$ cat src/rtl/dct_pkg.sv
// Constants, FSM encoding and saturation helper shared by the forward and inverse 4-point DCT stages.
package dct_pkg;

  localparam int C64 = 64;
  localparam int C83 = 83;
  localparam int C36 = 36;

  typedef enum logic [1:0] {
    COLLECT = 2'd0,
    BFLY    = 2'd1,
    MAC     = 2'd2,
    OUT     = 2'd3
  } dct_state_e;

  // Clamp a sign-extended value to the signed range of a dw-bit result.
  function automatic logic signed [63:0] sat(input logic signed [63:0] v, input int unsigned dw);
    logic signed [63:0] hi;
    logic signed [63:0] lo;
    hi = (64'sd1 <<< (dw - 1)) - 64'sd1;
    lo = -hi - 64'sd1;
    if (v > hi) sat = hi;
    else if (v < lo) sat = lo;
    else sat = v;
  endfunction

endpackage

$ cat src/rtl/fdct4_butterfly.sv
// Combinational even/odd butterfly of the 4-point forward DCT; results are one bit wider than the samples.
module fdct4_butterfly #(
  parameter int DW = 25
) (
  input  logic signed [DW-1:0] x0,
  input  logic signed [DW-1:0] x1,
  input  logic signed [DW-1:0] x2,
  input  logic signed [DW-1:0] x3,
  output logic signed [DW:0]   e0,
  output logic signed [DW:0]   e1,
  output logic signed [DW:0]   o0,
  output logic signed [DW:0]   o1
);

  logic signed [DW:0] w0, w1, w2, w3;

  assign w0 = {x0[DW-1], x0};
  assign w1 = {x1[DW-1], x1};
  assign w2 = {x2[DW-1], x2};
  assign w3 = {x3[DW-1], x3};

  assign e0 = w0 + w3;
  assign e1 = w1 + w2;
  assign o0 = w0 - w3;
  assign o1 = w1 - w2;

endmodule

$ cat src/rtl/fdct4_serial_fwd.sv
// Serial-in, parallel-out 4-point forward integer DCT: collect a row, butterfly, MAC, round/shift/saturate.
module fdct4_serial_fwd
  import dct_pkg::*;
#(
  parameter int DW    = 25,
  parameter int SHIFT = 1,
  parameter int IW    = DW + 9
) (
  input  logic                 clk,
  input  logic                 reset,
  input  logic                 in_valid,
  input  logic                 in_first,
  input  logic signed [DW-1:0] s_in,
  output logic                 in_ready,
  output logic                 out_valid,
  input  logic                 out_ready,
  output logic signed [DW-1:0] coef_0,
  output logic signed [DW-1:0] coef_1,
  output logic signed [DW-1:0] coef_2,
  output logic signed [DW-1:0] coef_3,
  output logic                 sync_err,
  output dct_state_e           dbg_state
);

  localparam logic signed [IW-1:0] K64 = IW'(C64);
  localparam logic signed [IW-1:0] K83 = IW'(C83);
  localparam logic signed [IW-1:0] K36 = IW'(C36);
  localparam logic signed [IW-1:0] RND = IW'(1 << (SHIFT - 1));

  dct_state_e state, state_nx;
  logic [1:0] cnt;
  logic [1:0] idx;
  logic       accept;
  logic signed [DW-1:0] x_q [4];
  logic signed [DW:0]   e0_w, e1_w, o0_w, o1_w;
  logic signed [DW:0]   e0_q, e1_q, o0_q, o1_q;
  logic signed [IW-1:0] ee0, ee1, oo0, oo1;
  logic signed [IW-1:0] y0, y1, y2, y3;

  // Handshakes: a beat transfers on a rising edge where valid and ready are both high; in_ready
  // depends only on state, and the coefficients stay frozen while out_valid waits for out_ready.
  assign in_ready  = (state == COLLECT);
  assign out_valid = (state == OUT);
  assign accept    = in_valid & in_ready;
  assign idx       = in_first ? 2'd0 : cnt;
  assign dbg_state = state;

  always_ff @(posedge clk or negedge reset) begin
    if (!reset) state <= COLLECT;
    else        state <= state_nx;
  end

  always_comb begin
    state_nx = state;
    case (state)
      COLLECT: if (accept && idx == 2'd3) state_nx = BFLY;
      BFLY:    state_nx = MAC;
      MAC:     state_nx = OUT;
      OUT:     if (out_ready) state_nx = COLLECT;
      default: state_nx = COLLECT;
    endcase
  end

  // in_first always restarts the row at x0; a restart over a partial row is flagged for one cycle.
  always_ff @(posedge clk or negedge reset) begin
    if (!reset) begin
      cnt      <= 2'd0;
      sync_err <= 1'b0;
      for (int i = 0; i < 4; i++) x_q[i] <= '0;
    end else begin
      sync_err <= accept && in_first && (cnt != 2'd0);
      if (accept) begin
        x_q[idx] <= s_in;
        cnt      <= (idx == 2'd3) ? 2'd0 : idx + 2'd1;
      end
    end
  end

  fdct4_butterfly #(.DW(DW)) u_bfly (
    .x0(x_q[0]), .x1(x_q[1]), .x2(x_q[2]), .x3(x_q[3]),
    .e0(e0_w),   .e1(e1_w),   .o0(o0_w),   .o1(o1_w)
  );

  assign ee0 = {{(IW-DW-1){e0_q[DW]}}, e0_q};
  assign ee1 = {{(IW-DW-1){e1_q[DW]}}, e1_q};
  assign oo0 = {{(IW-DW-1){o0_q[DW]}}, o0_q};
  assign oo1 = {{(IW-DW-1){o1_q[DW]}}, o1_q};

  assign y0 = K64 * ee0 + K64 * ee1;
  assign y1 = K83 * oo0 + K36 * oo1;
  assign y2 = K64 * ee0 - K64 * ee1;
  assign y3 = K36 * oo0 - K83 * oo1;

  function automatic logic signed [DW-1:0] round_sat(input logic signed [IW-1:0] y);
    logic signed [IW-1:0] r;
    logic signed [63:0]   w;
    r = (y + RND) >>> SHIFT;
    w = {{(64-IW){r[IW-1]}}, r};
    w = sat(w, DW);
    return w[DW-1:0];
  endfunction

  always_ff @(posedge clk or negedge reset) begin
    if (!reset) begin
      e0_q   <= '0;
      e1_q   <= '0;
      o0_q   <= '0;
      o1_q   <= '0;
      coef_0 <= '0;
      coef_1 <= '0;
      coef_2 <= '0;
      coef_3 <= '0;
    end else begin
      if (state == BFLY) begin
        e0_q <= e0_w;
        e1_q <= e1_w;
        o0_q <= o0_w;
        o1_q <= o1_w;
      end
      if (state == MAC) begin
        coef_0 <= round_sat(y0);
        coef_1 <= round_sat(y1);
        coef_2 <= round_sat(y2);
        coef_3 <= round_sat(y3);
      end
    end
  end

endmodule

$ cat config.mk
export PLATFORM = ihp-sg13g2
export DESIGN_NAME = fdct4_serial_fwd
export DESIGN_NICKNAME = d
export VERILOG_FILES = /design/src/rtl/dct_pkg.sv /design/src/rtl/fdct4_butterfly.sv /design/src/rtl/fdct4_serial_fwd.sv
export SDC_FILE = /design/constraint.sdc
export NUM_CORES = 1
export LEC_CHECK = 0
export BUFFER_PORTS_ARGS = -buffer_cell sg13g2_buf_4
export CAP_MARGIN = 20
export CELL_PAD_IN_SITES_DETAIL_PLACEMENT = 1
export CELL_PAD_IN_SITES_GLOBAL_PLACEMENT = 1
export CORE_MARGIN = 24
export CORE_UTILIZATION = 23
export CTS_CLUSTER_DIAMETER = 60
export DETAILED_ROUTE_END_ITERATION = 6
export GPL_TIMING_DRIVEN = 1
export PLACE_DENSITY = 0.47
export SLEW_MARGIN = 20
export SYNTH_ARGS = -nofsm -noshare
export SYNTH_HDL_FRONTEND = slang
export SYNTH_HIERARCHICAL = 1
export SYNTH_SLANG_ARGS = --single-unit
$ cat constraint.sdc
create_clock -name clk -period 6.94 [get_ports clk]
set_input_delay 0 -clock clk [delete_from_list [all_inputs] [get_ports clk]]
set_output_delay 0 -clock clk [all_outputs]
set_load 0.005 [all_outputs]
# Word-level counts from Yosys, hierarchy flattened
# Cells that the tools add are included.
[word_totals]
reg_bits = 309
in_bits = 30
out_inout_bits = 105
[op_classes]
n_addsub = 13
multipliers = 4
magnitude_cmp = 10
n_eq_ne = 6
n_mux = 16
n_bitwise = 2
n_reduce_logical = 7
[op_table]
columns = ["cell", "n"]
rows = [
  ["$mux 25", 9],
  ["$gt 33x25->1 const B", 4],
  ["$lt 33x25->1 const B", 4],
  ["$bwmux 100", 1],
  ["$add 33x2->34 const B", 2],
  ["$add 34x2->34 const B", 2],
  ["$mul 8x26->34 const A", 2],
  ["$mul 5x26->31 const A", 2],
  ["$add 25x25->26", 2],
  ["$sub 25x25->26", 2],
  ["$demux 25 s2", 1],
  ["$add 34x33->34", 1],
  ["$sub 33x34->34", 1],
  ["$add 32x32->33", 1],
  ["$sub 32x32->33", 1],
  ["$mux 2", 4],
  ["$pmux 2 s4", 1],
  ["$eq 2x2->1 const B", 3],
  ["$logic_and 1x1->1", 4],
  ["$ne 2x1->1 const B", 2],
  ["$ge 3x3->1 const B", 1],
  ["$lt 3x1->1 const B", 1],
  ["$not 2->3", 1],
  ["$add 2x1->2 const B", 1],
  ["5 further kinds", 5],
]

# Logic depth before layout (Yosys ltp)
# Gate-level depths: netlist of run 1.
[depth]
word_depth = 7
ltp_mapped = 36

# Hierarchy
# Netlist of run 1, hierarchy kept.
[modules_own_cells]
columns = ["mod", "n_inst", "cells_per_inst", "area_per_inst_um2"]
rows = [
  ["fdct4_serial_fwd", 1, 4706, 60223.5],
  ["fdct4_butterfly", 1, 877, 8717.6],
]

# Least setup slack after synthesis of run 1
# OpenSTA, ideal clock, no wires.
[synth_path]
path_kind = "register to register"
from = "reg o1_q[3]"
to = "reg coef_1[4]"
t_arrival_ns = 3.920
required_time_ns = 6.814
path_slack_ns = 2.894
path_stages_with_launch = 36
path_cell_list = "dfrbpq_1 > buf_16 > a21o_2 > buf_8 > a221oi_1 > buf_8 > or4_1 > buf_8 > a221oi_1 > buf_4 > nand3_1 > buf_4 > and4_2 > buf_8 > nor4_2 > and3_1 > buf_4 > or3_1 > nand3_1 > and4_1 > buf_4 > or2_1 > buf_2 > and2_1 > nor4_2 > a221oi_1 > or4_1 > buf_4 > a221oi_1 > o21ai_1 > buf_4 > a21oi_2 > buf_8 > buf_16 > nor2_1 > o21ai_1"
[synth_between]
elab_chain_cells = 6
word_cells_on_any_way = 7
cone_classes = "add/sub (2); mul (1); order compare (2); mux (2)"
[synth_lines]
columns = ["item", "line_no", "rtl"]
rows = [
  ["start: declaration", "fdct4_serial_fwd.sv:36", "logic signed [DW:0] e0_q, e1_q, o0_q, o1_q;"],
  ["start signal: assignment", "fdct4_serial_fwd.sv:118", "o1_q <= o1_w;"],
  ["$mul 5x26->31 (*)", "fdct4_serial_fwd.sv:90", "assign y1 = K83 * oo0 + K36 * oo1;"],
  ["$add 34x33->34 (*)", "fdct4_serial_fwd.sv:90", ""],
  ["$add 34x2->34 (*)", "fdct4_serial_fwd.sv:97", "r = (y + RND) >>> SHIFT;"],
  ["$lt 33x25->1", "dct_pkg.sv:22", "else if (v < lo) sat = lo;"],
  ["$mux 25", "dct_pkg.sv:22", ""],
  ["$mux 25 (*)", "dct_pkg.sv:21", "if (v > hi) sat = hi;"],
  ["end signal: assignment", "fdct4_serial_fwd.sv:122", "coef_1 <= round_sat(y1);"],
  ["end: declaration", "fdct4_serial_fwd.sv:18", "output logic signed [DW-1:0] coef_1,"],
]
# Mark *: on every way between the ends. The rest lies on a longest branch, timed or not.
# A chain may end at the register's enable or synchronous reset.

# Final worst setup path of run 1
# Same ends and word-level chain as after synthesis.

==> impl_metrics.tcl, run 1 <==
set metrics [dict create \
    r2r-end "coef_1[4]" \
    die_h_um 595.5 \
    numCtsBuffers 79 \
    tritoncts "built" \
    wire_per_inst_um 33.45 \
    synth_top_flop_cell "dfrbpq_1" \
    setup_ws_ns 1.218 \
    core-area_um2 297900 \
    fp-row-count 144 \
    finalHoldViolations 0 \
    drv_slew 0 \
    reg2reg_from "o1_q[3]" \
    pre_cts_ws_ns 1.123 \
    r2r_slack_ns 1.22 \
    num-nets-final 5563 \
    clock_sinks 301 \
    fmax_mhz 174.8 \
    clk_latency_ns 0.36 \
    syn_area_per_cell_um2 12.35 \
    relSlewSlack_pct 56.94 \
    tightest_slew_ns 1.080 \
    hold_class "input port to flip-flop" \
    num_antenna_cells 0 \
    io_buffers 134 \
    grt-ovfl-total 0 \
    synth_cells 5583 \
    r2r_cells 26 \
    tns_ns 0 \
    placed_area_um2 66970 \
    synth_cell_type_count 44 \
    cp.required_ns 7.17 \
    totalWireLength_um 186400 \
    cts-root-buf "buf_16" \
    crit_start "o1_q[3]" \
    grt_max_degree 17 \
    finish.instance_area_um2 71810 \
    grt_pass1_wl_um 280500 \
    synth_area_um2 68950 \
    fill_cells 22530 \
    drv_fanout 1 \
    critical_path_class "flip-flop to flip-flop" \
    clock_path_buffers 3 \
    cp-start-kind "flip-flop" \
    drtAntennaViolNets 0 \
    drv_cap 0 \
    multiInputGateArea_um2 46160 \
    ys_ff_latch 301 \
    violations "max-fanout violations" \
    outcome "complete, but fails checks" \
    dp_hpwl_um 156300 \
    final_common_cell "nand2_1" \
    cp-end-kind "flip-flop" \
    drc 0 \
    rsz0062_at_grt "no" \
    skew_ns 0.02714 \
    layout-drive-gt1-share_pct 5.436 \
    cts.htree.levels 4 \
    die_w_um 595.5 \
    finalCritPeriodShare_pct 82.45 \
    drt-initial-drc-count 1487 \
    cts_resized 0 \
    vias 36500 \
    clk_pin_slew_ns 0.02 \
    crit_end "coef_1[4]" \
    grtUsageTotal_pct 6.706 \
    firstDrtPassIters 5 \
    die-area_um2 354600 \
    viasPerCell 6.549 \
    area_growth_pct 4.150 \
    mostFrequentLayoutCells "nand2_1 (589), o21ai_1 (486), xnor2_1 (463)" \
    crit_fanout 8 \
    ys_seq_area_share_pct 21.39 \
    synth_nets 5613 \
    place_congestion 0.4866 \
    antenna_found_initial 1 \
    tap_cells 0 \
    start_util_pct 23.15 \
    grt_pass1_vias 39350 \
    seqCellArea_um2 14750 \
    min_period_ns 5.722 \
    crit_arrival_ns 5.95 \
    yosys_warnings 4 \
    setup_violations 0 \
    io_pins 135 \
]
## kinds of logic after synthesis
kind of cell              count (synthesis)  share of synthesized area [%]
buffers and inverters                   916                          11.66
muxes                                   207                          5.477
AOI/OAI and AO/OA                      1283                          19.28
xor gates and xnor gates                680                          14.32
and+or+nand+nor                        2196                          27.88
DFF                                     301                          21.39
## timing repair
action / in CTS / in global routing
hold endpoints to repair: 127 / 0
hold buffers: 30 / 0
setup buffers: 0 / 0
## flip-flops by register name, summed over array words and instances, names as in the netlist
name       cells
sync_err       1
cnt            2
coef_1        25
e1_q          26
coef_0        21
o0_q          26
e0_q          26
dbg_state      2
x_q          100
o1_q          26
coef_3        25
coef_2        21
## Yosys cell counts (9+ instances only)
| cell | number | area share (%) |
|---|---|---|
| inv_1 | 225 | 1.8 |
| xor2_1 | 217 | 4.6 |
| nor2_2 | 11 | 0.17 |
| xnor2_1 | 463 | 9.7 |
| and2_1 | 110 | 1.4 |
| nand4_1 | 72 | 1.1 |
| a22oi_1 | 115 | 1.8 |
| nand3_1 | 185 | 2.4 |
| nand3b_1 | 26 | 0.48 |
| nor3_1 | 171 | 2.3 |
| or2_1 | 82 | 1.1 |
| nor4_1 | 73 | 1.2 |
| o21ai_1 | 486 | 6.4 |
| mux2_1 | 206 | 5.4 |
| or4_1 | 20 | 0.42 |
| buf_4 | 67 | 1.4 |
| and3_1 | 55 | 1.0 |
| nand2b_1 | 152 | 2.0 |
| buf_1 | 441 | 4.6 |
| buf_8 | 50 | 1.7 |
| a21o_1 | 131 | 2.4 |
| a21oi_1 | 372 | 4.9 |
| or3_1 | 40 | 0.74 |
| nand2_1 | 589 | 6.2 |
| buf_2 | 116 | 1.5 |
| nor4_2 | 9 | 0.28 |
| a221oi_1 | 171 | 3.6 |
| and4_1 | 28 | 0.59 |
| nor2_1 | 448 | 4.7 |
| dfrbpq_1 | 301 | 21 |
| nor2b_1 | 107 | 1.4 |
## worst max-delay path, stage by stage, from the launching register on
cell      delay [ns]
dfrbpq_1        0.24
buf_1           0.16
buf_1           0.17
nand3_1         0.13
o21ai_1         0.17
a221oi_1        0.22
a221oi_1        0.40
nand3_1         0.39
buf_1           0.18
nand3_1         0.05
nand4_1         0.32
o21ai_1         0.22
a21o_1          0.15
nand4_1         0.34
a21oi_1         0.19
nand2b_1        0.16
xor2_1          0.28
nand2_1         0.10
a221oi_1        0.13
or4_1           0.19
a221oi_1        0.10
o21ai_1         0.39
inv_4           0.07
o21ai_1         0.24
buf_1           0.29
buf_1           0.23
o21ai_1         0.10
## per-stage QoR
step,utilization [%],cells,hold slack [ns]
floorplan,-,5583,0.07491
global placement,22.49,5422,0.1569
detailed placement,22.49,5422,0.1571
CTS,24.11,5574,0.04409
global route,24.11,5574,0.04650
finish,24.11,5574,0.1832
## area by class of cell
class / count / share of cell area, %
Multi-Input combinational cell: 4366 / 64.29
Clock inverter: 27 / 0.2906
Sequential cell: 301 / 20.54
Clock buffer: 95 / 5.759
Timing Repair Buffer: 552 / 7.338
Inverter: 233 / 1.791
## worst min-delay path by stage
stage / startpoint / cells past startpoint / slack, ns / end
after floorplan: out_ready / 1 / 0.07 / dbg_state[1]
after global placement: out_ready / 2 / 0.16 / dbg_state[1]
after detailed placement: out_ready / 2 / 0.16 / dbg_state[1]
after CTS: out_ready / 3 / 0.04 / dbg_state[1]
after global routing: s_in[1] / 3 / 0.05 / x_q[76]
final: out_ready / 3 / 0.18 / dbg_state[1]
## per-layer routing
layer / track usage (%) / up-vias / routed length [um]
Metal1: - / 19080 / -
Metal2: 15.15 / 17130 / 94710
Metal3: 11.91 / 288 / 90130
Metal4: 0.006962 / 2 / 1592
Metal5: 0 / - / 1
Power of run 1 is left out: the tool's default activity adds up to more than one toggle a clock period on the data nets, which glitch-free logic cannot reach.
==> run 2: changes to the inputs <==
--- a/config.mk
+++ b/config.mk
@@ -5,6 +5,7 @@
 export SDC_FILE = /design/constraint.sdc
 export NUM_CORES = 1
 export LEC_CHECK = 0
+export ABC_AREA = 1
 export BUFFER_PORTS_ARGS = -buffer_cell sg13g2_buf_4
 export CAP_MARGIN = 20
 export CELL_PAD_IN_SITES_DETAIL_PLACEMENT = 1
@@ -14,7 +15,7 @@
 export CTS_CLUSTER_DIAMETER = 60
 export DETAILED_ROUTE_END_ITERATION = 6
 export GPL_TIMING_DRIVEN = 1
-export PLACE_DENSITY = 0.47
+export PLACE_DENSITY = 0.49
 export SLEW_MARGIN = 20
 export SYNTH_ARGS = -nofsm -noshare
 export SYNTH_HDL_FRONTEND = slang
==> constraint.sdc (replaced) <==
create_clock -name clk -period 4.6 [get_ports clk]
set_input_delay 0 -clock clk [delete_from_list [all_inputs] [get_ports clk]]
set_output_delay 0 -clock clk [all_outputs]
set_load 0.005 [all_outputs]
==> run 2 against run 1 <==
The run now ends clean. Synthesized cell count fell by 18%. Worst setup slack lost 0.80 ns. Clock-buffer cell count fell by 20. Cell area decreased by 16%. Register-to-register slack lost 0.80 ns. Clock skew shrank 0.0093 ns. Global-route usage down 0.72 points.
==> impl_metrics.tcl, run 2 <==
set metrics [dict create \
    yosysMostFrequentCell "nand2_1" \
    mostFrequentLayoutCells "nand2_1 (979), inv_1 (497), nor2_1 (444)" \
    drv_slew 0 \
    finalHoldViolations 0 \
    drc 0 \
    antenna_found_initial 1 \
    crit_fanout 7 \
    clk_pin_slew_ns 0.02 \
    io_buffers 134 \
    io_pins 135 \
    fp-row-count 127 \
    dp_hpwl_um 112600 \
    wl_metal4_um 527 \
    vias 27580 \
    multiInputGateArea_um2 33920 \
    crit_start "o1_q[3]" \
    core-area_um2 232300 \
    skew_ns 0.01781 \
    die_h_um 532.1 \
    wire_per_inst_um 26.56 \
    grt_pass1_vias 29950 \
    fill_cells 17820 \
    cts-root-buf "buf_16" \
    yosys_warnings 4 \
    cp-start-kind "flip-flop" \
    ys_ff_latch 301 \
    largest_register "x_q" \
    ys_top_cells_by_count "nand2_1 (997), inv_1 (489), nor2_1 (449)" \
    synth_area_um2 53910 \
    fmax_mhz 239.2 \
    relSlewSlack_pct 75.70 \
    setup_ws_ns 0.4185 \
    tritoncts "built" \
    area_growth_pct 12.04 \
    grt-ovfl-total 0 \
    cts.htree.levels 3 \
    wl_metal3_um 63320 \
    totalWireLength_um 132000 \
    start_util_pct 23.21 \
    viasPerCell 5.547 \
    synth_cells 4559 \
    clock_sinks 301 \
    hold_class "flip-flop to flip-flop" \
    grt_max_degree 9 \
    grt_pass1_wl_um 200600 \
    critPathBufInv 11 \
    r2r-end "coef_1[22]" \
    setup_violations 0 \
    tightest_slew_ns 0.6094 \
    firstDrtPassIters 4 \
    clock_path_buffers 3 \
    final_common_cell "nand2_1" \
    path_delay_family "simple AND/OR/NAND/NOR gates" \
    hold_path_depth 2 \
    clk_latency_ns 0.31 \
    drv_cap 0 \
    grtUsageTotal_pct 5.982 \
    drv_fanout 0 \
    outcome "completed" \
    min_period_ns 4.181 \
    synth_top_area_share_pct 27.35 \
    drtAntennaViolNets 0 \
    r2r_slack_ns 0.42 \
    cp.required_ns 4.80 \
    r2r_cells 48 \
    crit_arrival_ns 4.38 \
    synth_nets 4589 \
    numCtsBuffers 64 \
    crit_top_cell "nand2_2" \
    pre_cts_ws_ns 0.04461 \
    syn_area_per_cell_um2 11.82 \
    synth_top_cell_by_area "dfrbpq_1" \
    crit_slowest_cell "dfrbpq_2" \
    crit_end "coef_1[22]" \
    num-nets-final 4963 \
    cp-end-kind "flip-flop" \
    largest_reg_flops 100 \
    layout-drive-gt1-share_pct 12.76 \
    synthTopCellsByArea "dfrbpq_1 (27%), nand2_1 (13%), xnor2_1 (9.9%)" \
    drt-initial-drc-count 872 \
    die_w_um 532.1 \
    synth_top_flop_cell "dfrbpq_1" \
    cp.depth 48 \
    place_congestion 0.4609 \
    synth_cell_type_count 35 \
    finalCritPeriodShare_pct 90.90 \
    tap_cells 0 \
    die-area_um2 283200 \
    timing.hold.ws_ns 0.2964 \
    ys_seq_area_share_pct 27.35 \
    slowest_delay_ns 0.22 \
    seqCellArea_um2 14770 \
    reg2reg_from "o1_q[3]" \
    top_layer "Metal4" \
    critical_path_class "flip-flop to flip-flop" \
    wl_metal2_um 68170 \
]
[run 2: cell types whose count changed after synthesis, sizes merged, moves of 95 or more]
| cell | before | now |
|---|---|---|
| nand2 | 593 | 1178 |
| inv | 233 | 505 |
| a221oi | 171 | 4 |
| a22oi | 115 | 5 |
| nand3 | 185 | 280 |
| nor3 | 175 | 29 |
| xnor2 | 463 | 366 |
| buf | 681 | 205 |
| o21ai | 486 | 217 |
| a21o | 132 | 32 |
| mux2 | 206 | 28 |
[run 2: repair_timing]
action | CTS | global route
hold endpoints to repair | 107 | 0
setup buffers | 0 | 105
endpoints found under the setup margin | 0 | 90
hold buffers | 30 | 0
gates resized for setup | 0 | 92
[run 2: final cells by class]
class,count,share of cell area [%]
Multi-Input combinational cell,3547,56.16
Inverter,505,4.611
Sequential cell,301,24.45
Clock inverter,28,0.3184
Clock buffer,75,5.525
Antenna cell,1,0.009012
Timing Repair Buffer,514,8.925
[run 2: logic make-up (layout without fill, tap and decap cells)]
| family | count (synthesis) | count (layout) | share of synthesized area [%] |
|---|---|---|---|
| AND/OR/NAND/NOR | 2346 | 2346 | 35.76 |
| buffers and inverters | 711 | 1122 | 10.03 |
| AO/OA/AOI/OAI | 597 | 597 | 10.41 |
| XOR/XNOR | 576 | 576 | 15.51 |
| flip-flops | 301 | 301 | 27.35 |
| multiplexers | 28 | 28 | 0.9424 |
| other | 0 | 1 | 0 |
[run 2: per-stage QoR]
step	utilization (%)	instances	setup TNS [ns]	instance area, um2
floorplan	-	4559	0	53910
global placement	23.75	4732	0	55160
detailed placement	23.75	4732	0	55160
CTS	25.48	4865	0	59180
global route	26.00	4970	-2.109	60390
finish	26.00	4971	0	60400
[run 2: worst min path at each step]
stage	from	to	slack, ns
2_1_floorplan	in_first	sync_err	0.09
3_3_place_gp	in_first	sync_err	0.18
3_5_place_dp	in_first	sync_err	0.18
4_1_cts	out_ready	dbg_state[0]	0.18
5_1_grt	out_ready	dbg_state[0]	0.21
6_report	coef_0[24]	coef_0[24]	0.30
[run 2: worst register-to-register path: cells and delay by family (launching register included)]
kind / cells / stage delay [ns]
AND/OR/NAND/NOR: 33 / 2.52
flip-flops: 1 / 0.22
XOR/XNOR: 1 / 0.12
buffers and inverters: 11 / 0.90
AO/OA/AOI/OAI: 3 / 0.34
[run 2: per-layer routing]
metal	GRT usage [%]	vias to the layer above
Metal5	0	-
Metal4	0	0
Metal3	10.73	95
Metal2	13.41	12290
Metal1	-	15190
Power of run 2 is left out for the same reason.
==> run 3: changes to the inputs <==
--- a/config.mk
+++ b/config.mk
@@ -5,7 +5,6 @@
 export SDC_FILE = /design/constraint.sdc
 export NUM_CORES = 1
 export LEC_CHECK = 0
-export ABC_AREA = 1
 export BUFFER_PORTS_ARGS = -buffer_cell sg13g2_buf_4
 export CAP_MARGIN = 20
 export CELL_PAD_IN_SITES_DETAIL_PLACEMENT = 1
@@ -15,7 +14,7 @@
 export CTS_CLUSTER_DIAMETER = 60
 export DETAILED_ROUTE_END_ITERATION = 6
 export GPL_TIMING_DRIVEN = 1
-export PLACE_DENSITY = 0.49
+export PLACE_DENSITY_LB_ADDON = 0.08
 export SLEW_MARGIN = 20
 export SYNTH_ARGS = -nofsm -noshare
 export SYNTH_HDL_FRONTEND = slang
==> run 3 against run 2 <==
The run now ends with max-fanout violations unresolved. Sequential share of layout area fell by 5.2 points. Cell area up 27%. Highest routed layer unchanged. Clock-buffer cell count rose by 20. Cell count rose by 22%.
==> impl_metrics.tcl, run 3 (synthesized netlist as in run 1, its figures left out) <==
set metrics [dict create \
    skew_ns 0.02262 \
    die-area_um2 354600 \
    tap_cells 0 \
    tns_ns 0 \
    drc 0 \
    grt-ovfl-total 0 \
    die_w_um 595.5 \
    core-area_um2 297900 \
    clock_sinks 301 \
    mostFrequentLayoutCells "buf_1 (709), nand2_1 (587), o21ai_1 (486)" \
    firstDrtPassIters 5 \
    violations "max-fanout violations" \
    drtAntennaViolNets 0 \
    layout-drive-gt1-share_pct 8.530 \
    crit_arrival_ns 4.59 \
    cp-start-kind "flip-flop" \
    largest_register "x_q" \
    wire_per_inst_um 33.67 \
    cp-end-kind "flip-flop" \
    die_h_um 595.5 \
    hold_path_depth 3 \
    grt_use_metal3_pct 13.27 \
    area_growth_pct 11.04 \
    fmax_mhz 228.9 \
    totalWireLength_um 204100 \
    drv_fanout 1 \
    rsz0062_at_grt "yes" \
    min_period_ns 4.368 \
    clk_latency_ns 0.36 \
    grt_util_metal2_pct 15.96 \
    vias 38170 \
    finalHoldViolations 0 \
    crit_slowest_cell "or4_1" \
    placed_area_um2 70040 \
    largest_reg_flops 100 \
    slowest_delay_ns 0.32 \
    setup_violations 0 \
    r2r_cells 43 \
    hold_class "input port to flip-flop" \
    cts.htree.levels 4 \
    antenna_found_initial 0 \
    start_util_pct 23.15 \
    finish.instance_area_um2 76560 \
    drt-initial-drc-count 1472 \
    clk_pin_slew_ns 0.02 \
    fill_cells 22540 \
    grt.busiest_layer "Metal2" \
    num-nets-final 6051 \
    io_buffers 134 \
    numCtsBuffers 78 \
    finalCritPeriodShare_pct 94.96 \
    drv_slew 0 \
    tritoncts "built" \
    grt_pass1_vias 41020 \
    cts-root-buf "buf_16" \
    viasPerCell 6.298 \
    place_congestion 0.4865 \
    num_antenna_cells 0 \
    crit_top_cell "buf_1" \
    final_common_cell "buf_1" \
    drv_cap 0 \
    fp-row-count 144 \
    clock_path_buffers 3 \
    crit_fanout 8 \
    tightest_slew_ns 0.8453 \
    grt_max_degree 17 \
    grt_pass1_wl_um 300500 \
    io_pins 135 \
    critical_path_class "flip-flop to flip-flop" \
    grt_use_metal4_pct 0 \
    grtUsageTotal_pct 7.264 \
    cp.required_ns 4.82 \
    outcome "complete, but fails checks" \
    relSlewSlack_pct 66.29 \
    dp_hpwl_um 171200 \
]
==> run 3: cell types whose count changed in the layout (fill, tap and decap cells not counted), sizes merged, moves of 80 or more <==
cell | previous run | this run
a21o | 32 | 132
a221oi | 4 | 171
a22oi | 5 | 115
buf | 559 | 1106
inv | 533 | 258
mux2 | 28 | 206
nand2 | 1178 | 593
nand3 | 280 | 185
nor3 | 29 | 175
nor4 | 2 | 82
o21ai | 217 | 486
xnor2 | 366 | 463
==> run 3: worst max-delay path: cells and delay by family, from the launching register on <==
family                    cells  cell delay [ns]
AOI/OAI and AO/OA             4             0.49
xor gates and xnor gates      5             0.60
DFF                           1             0.22
buffers and inverters        30             2.30
muxes                         1             0.13
and+or+nand+nor               3             0.51
==> run 3: timing repair <==
item                                    CTS  global route
pin swaps                                11           127
hold endpoints to repair                112             0
setup buffers                            13           138
hold buffers                             30             0
gates resized for setup                   4           104
endpoints found under the setup margin   49            84
==> run 3: area by class of cell <==
cell class                 instances  area [um2]  area share (%)
multi-input combinational       4366       46370           60.57
sequential                       301       14760           19.29
timing repair buffer            1041        9803           12.81
clock buffer                      95        4135           5.401
inverter                         233        1301           1.699
clock inverter                    25       181.4          0.2370
==> run 3: path summary, 6_finish.rpt <==
path	slack [ns]	end	from
max reg2reg	0.23	coef_1[20]	o1_q[8]
min	0.18	dbg_state[1]	out_ready
max in group asynchronous	3.04	coef_3[13]	reset
min in group asynchronous	0.47	e0_q[16]	reset
min reg2reg	0.28	coef_1[17]	coef_1[17]
max	0.23	coef_1[20]	o1_q[8]
==> run 3: metrics by stage <==
step / setup slack [ns] / instances / utilization [%] / hold WS (ns)
CTS: 0.009588 / 5925 / 25.17 / 0.02437
finish: 0.2317 / 6061 / 25.70 / 0.1848
detailed placement: -0.3663 / 5762 / 23.51 / 0.1623
global route: -0.2061 / 6061 / 25.70 / 0.04062
floorplan: 0.5541 / 5583 / - / 0.07491
global placement: -0.2209 / 5762 / 23.51 / 0.1652
==> run 3: per-layer routing <==
metal,wire [um],vias up
Metal1,-,20060
Metal2,101800,17870
Metal3,100900,243
Metal4,1357,0
Metal5,0,-
Power of run 3 is left out for the same reason.
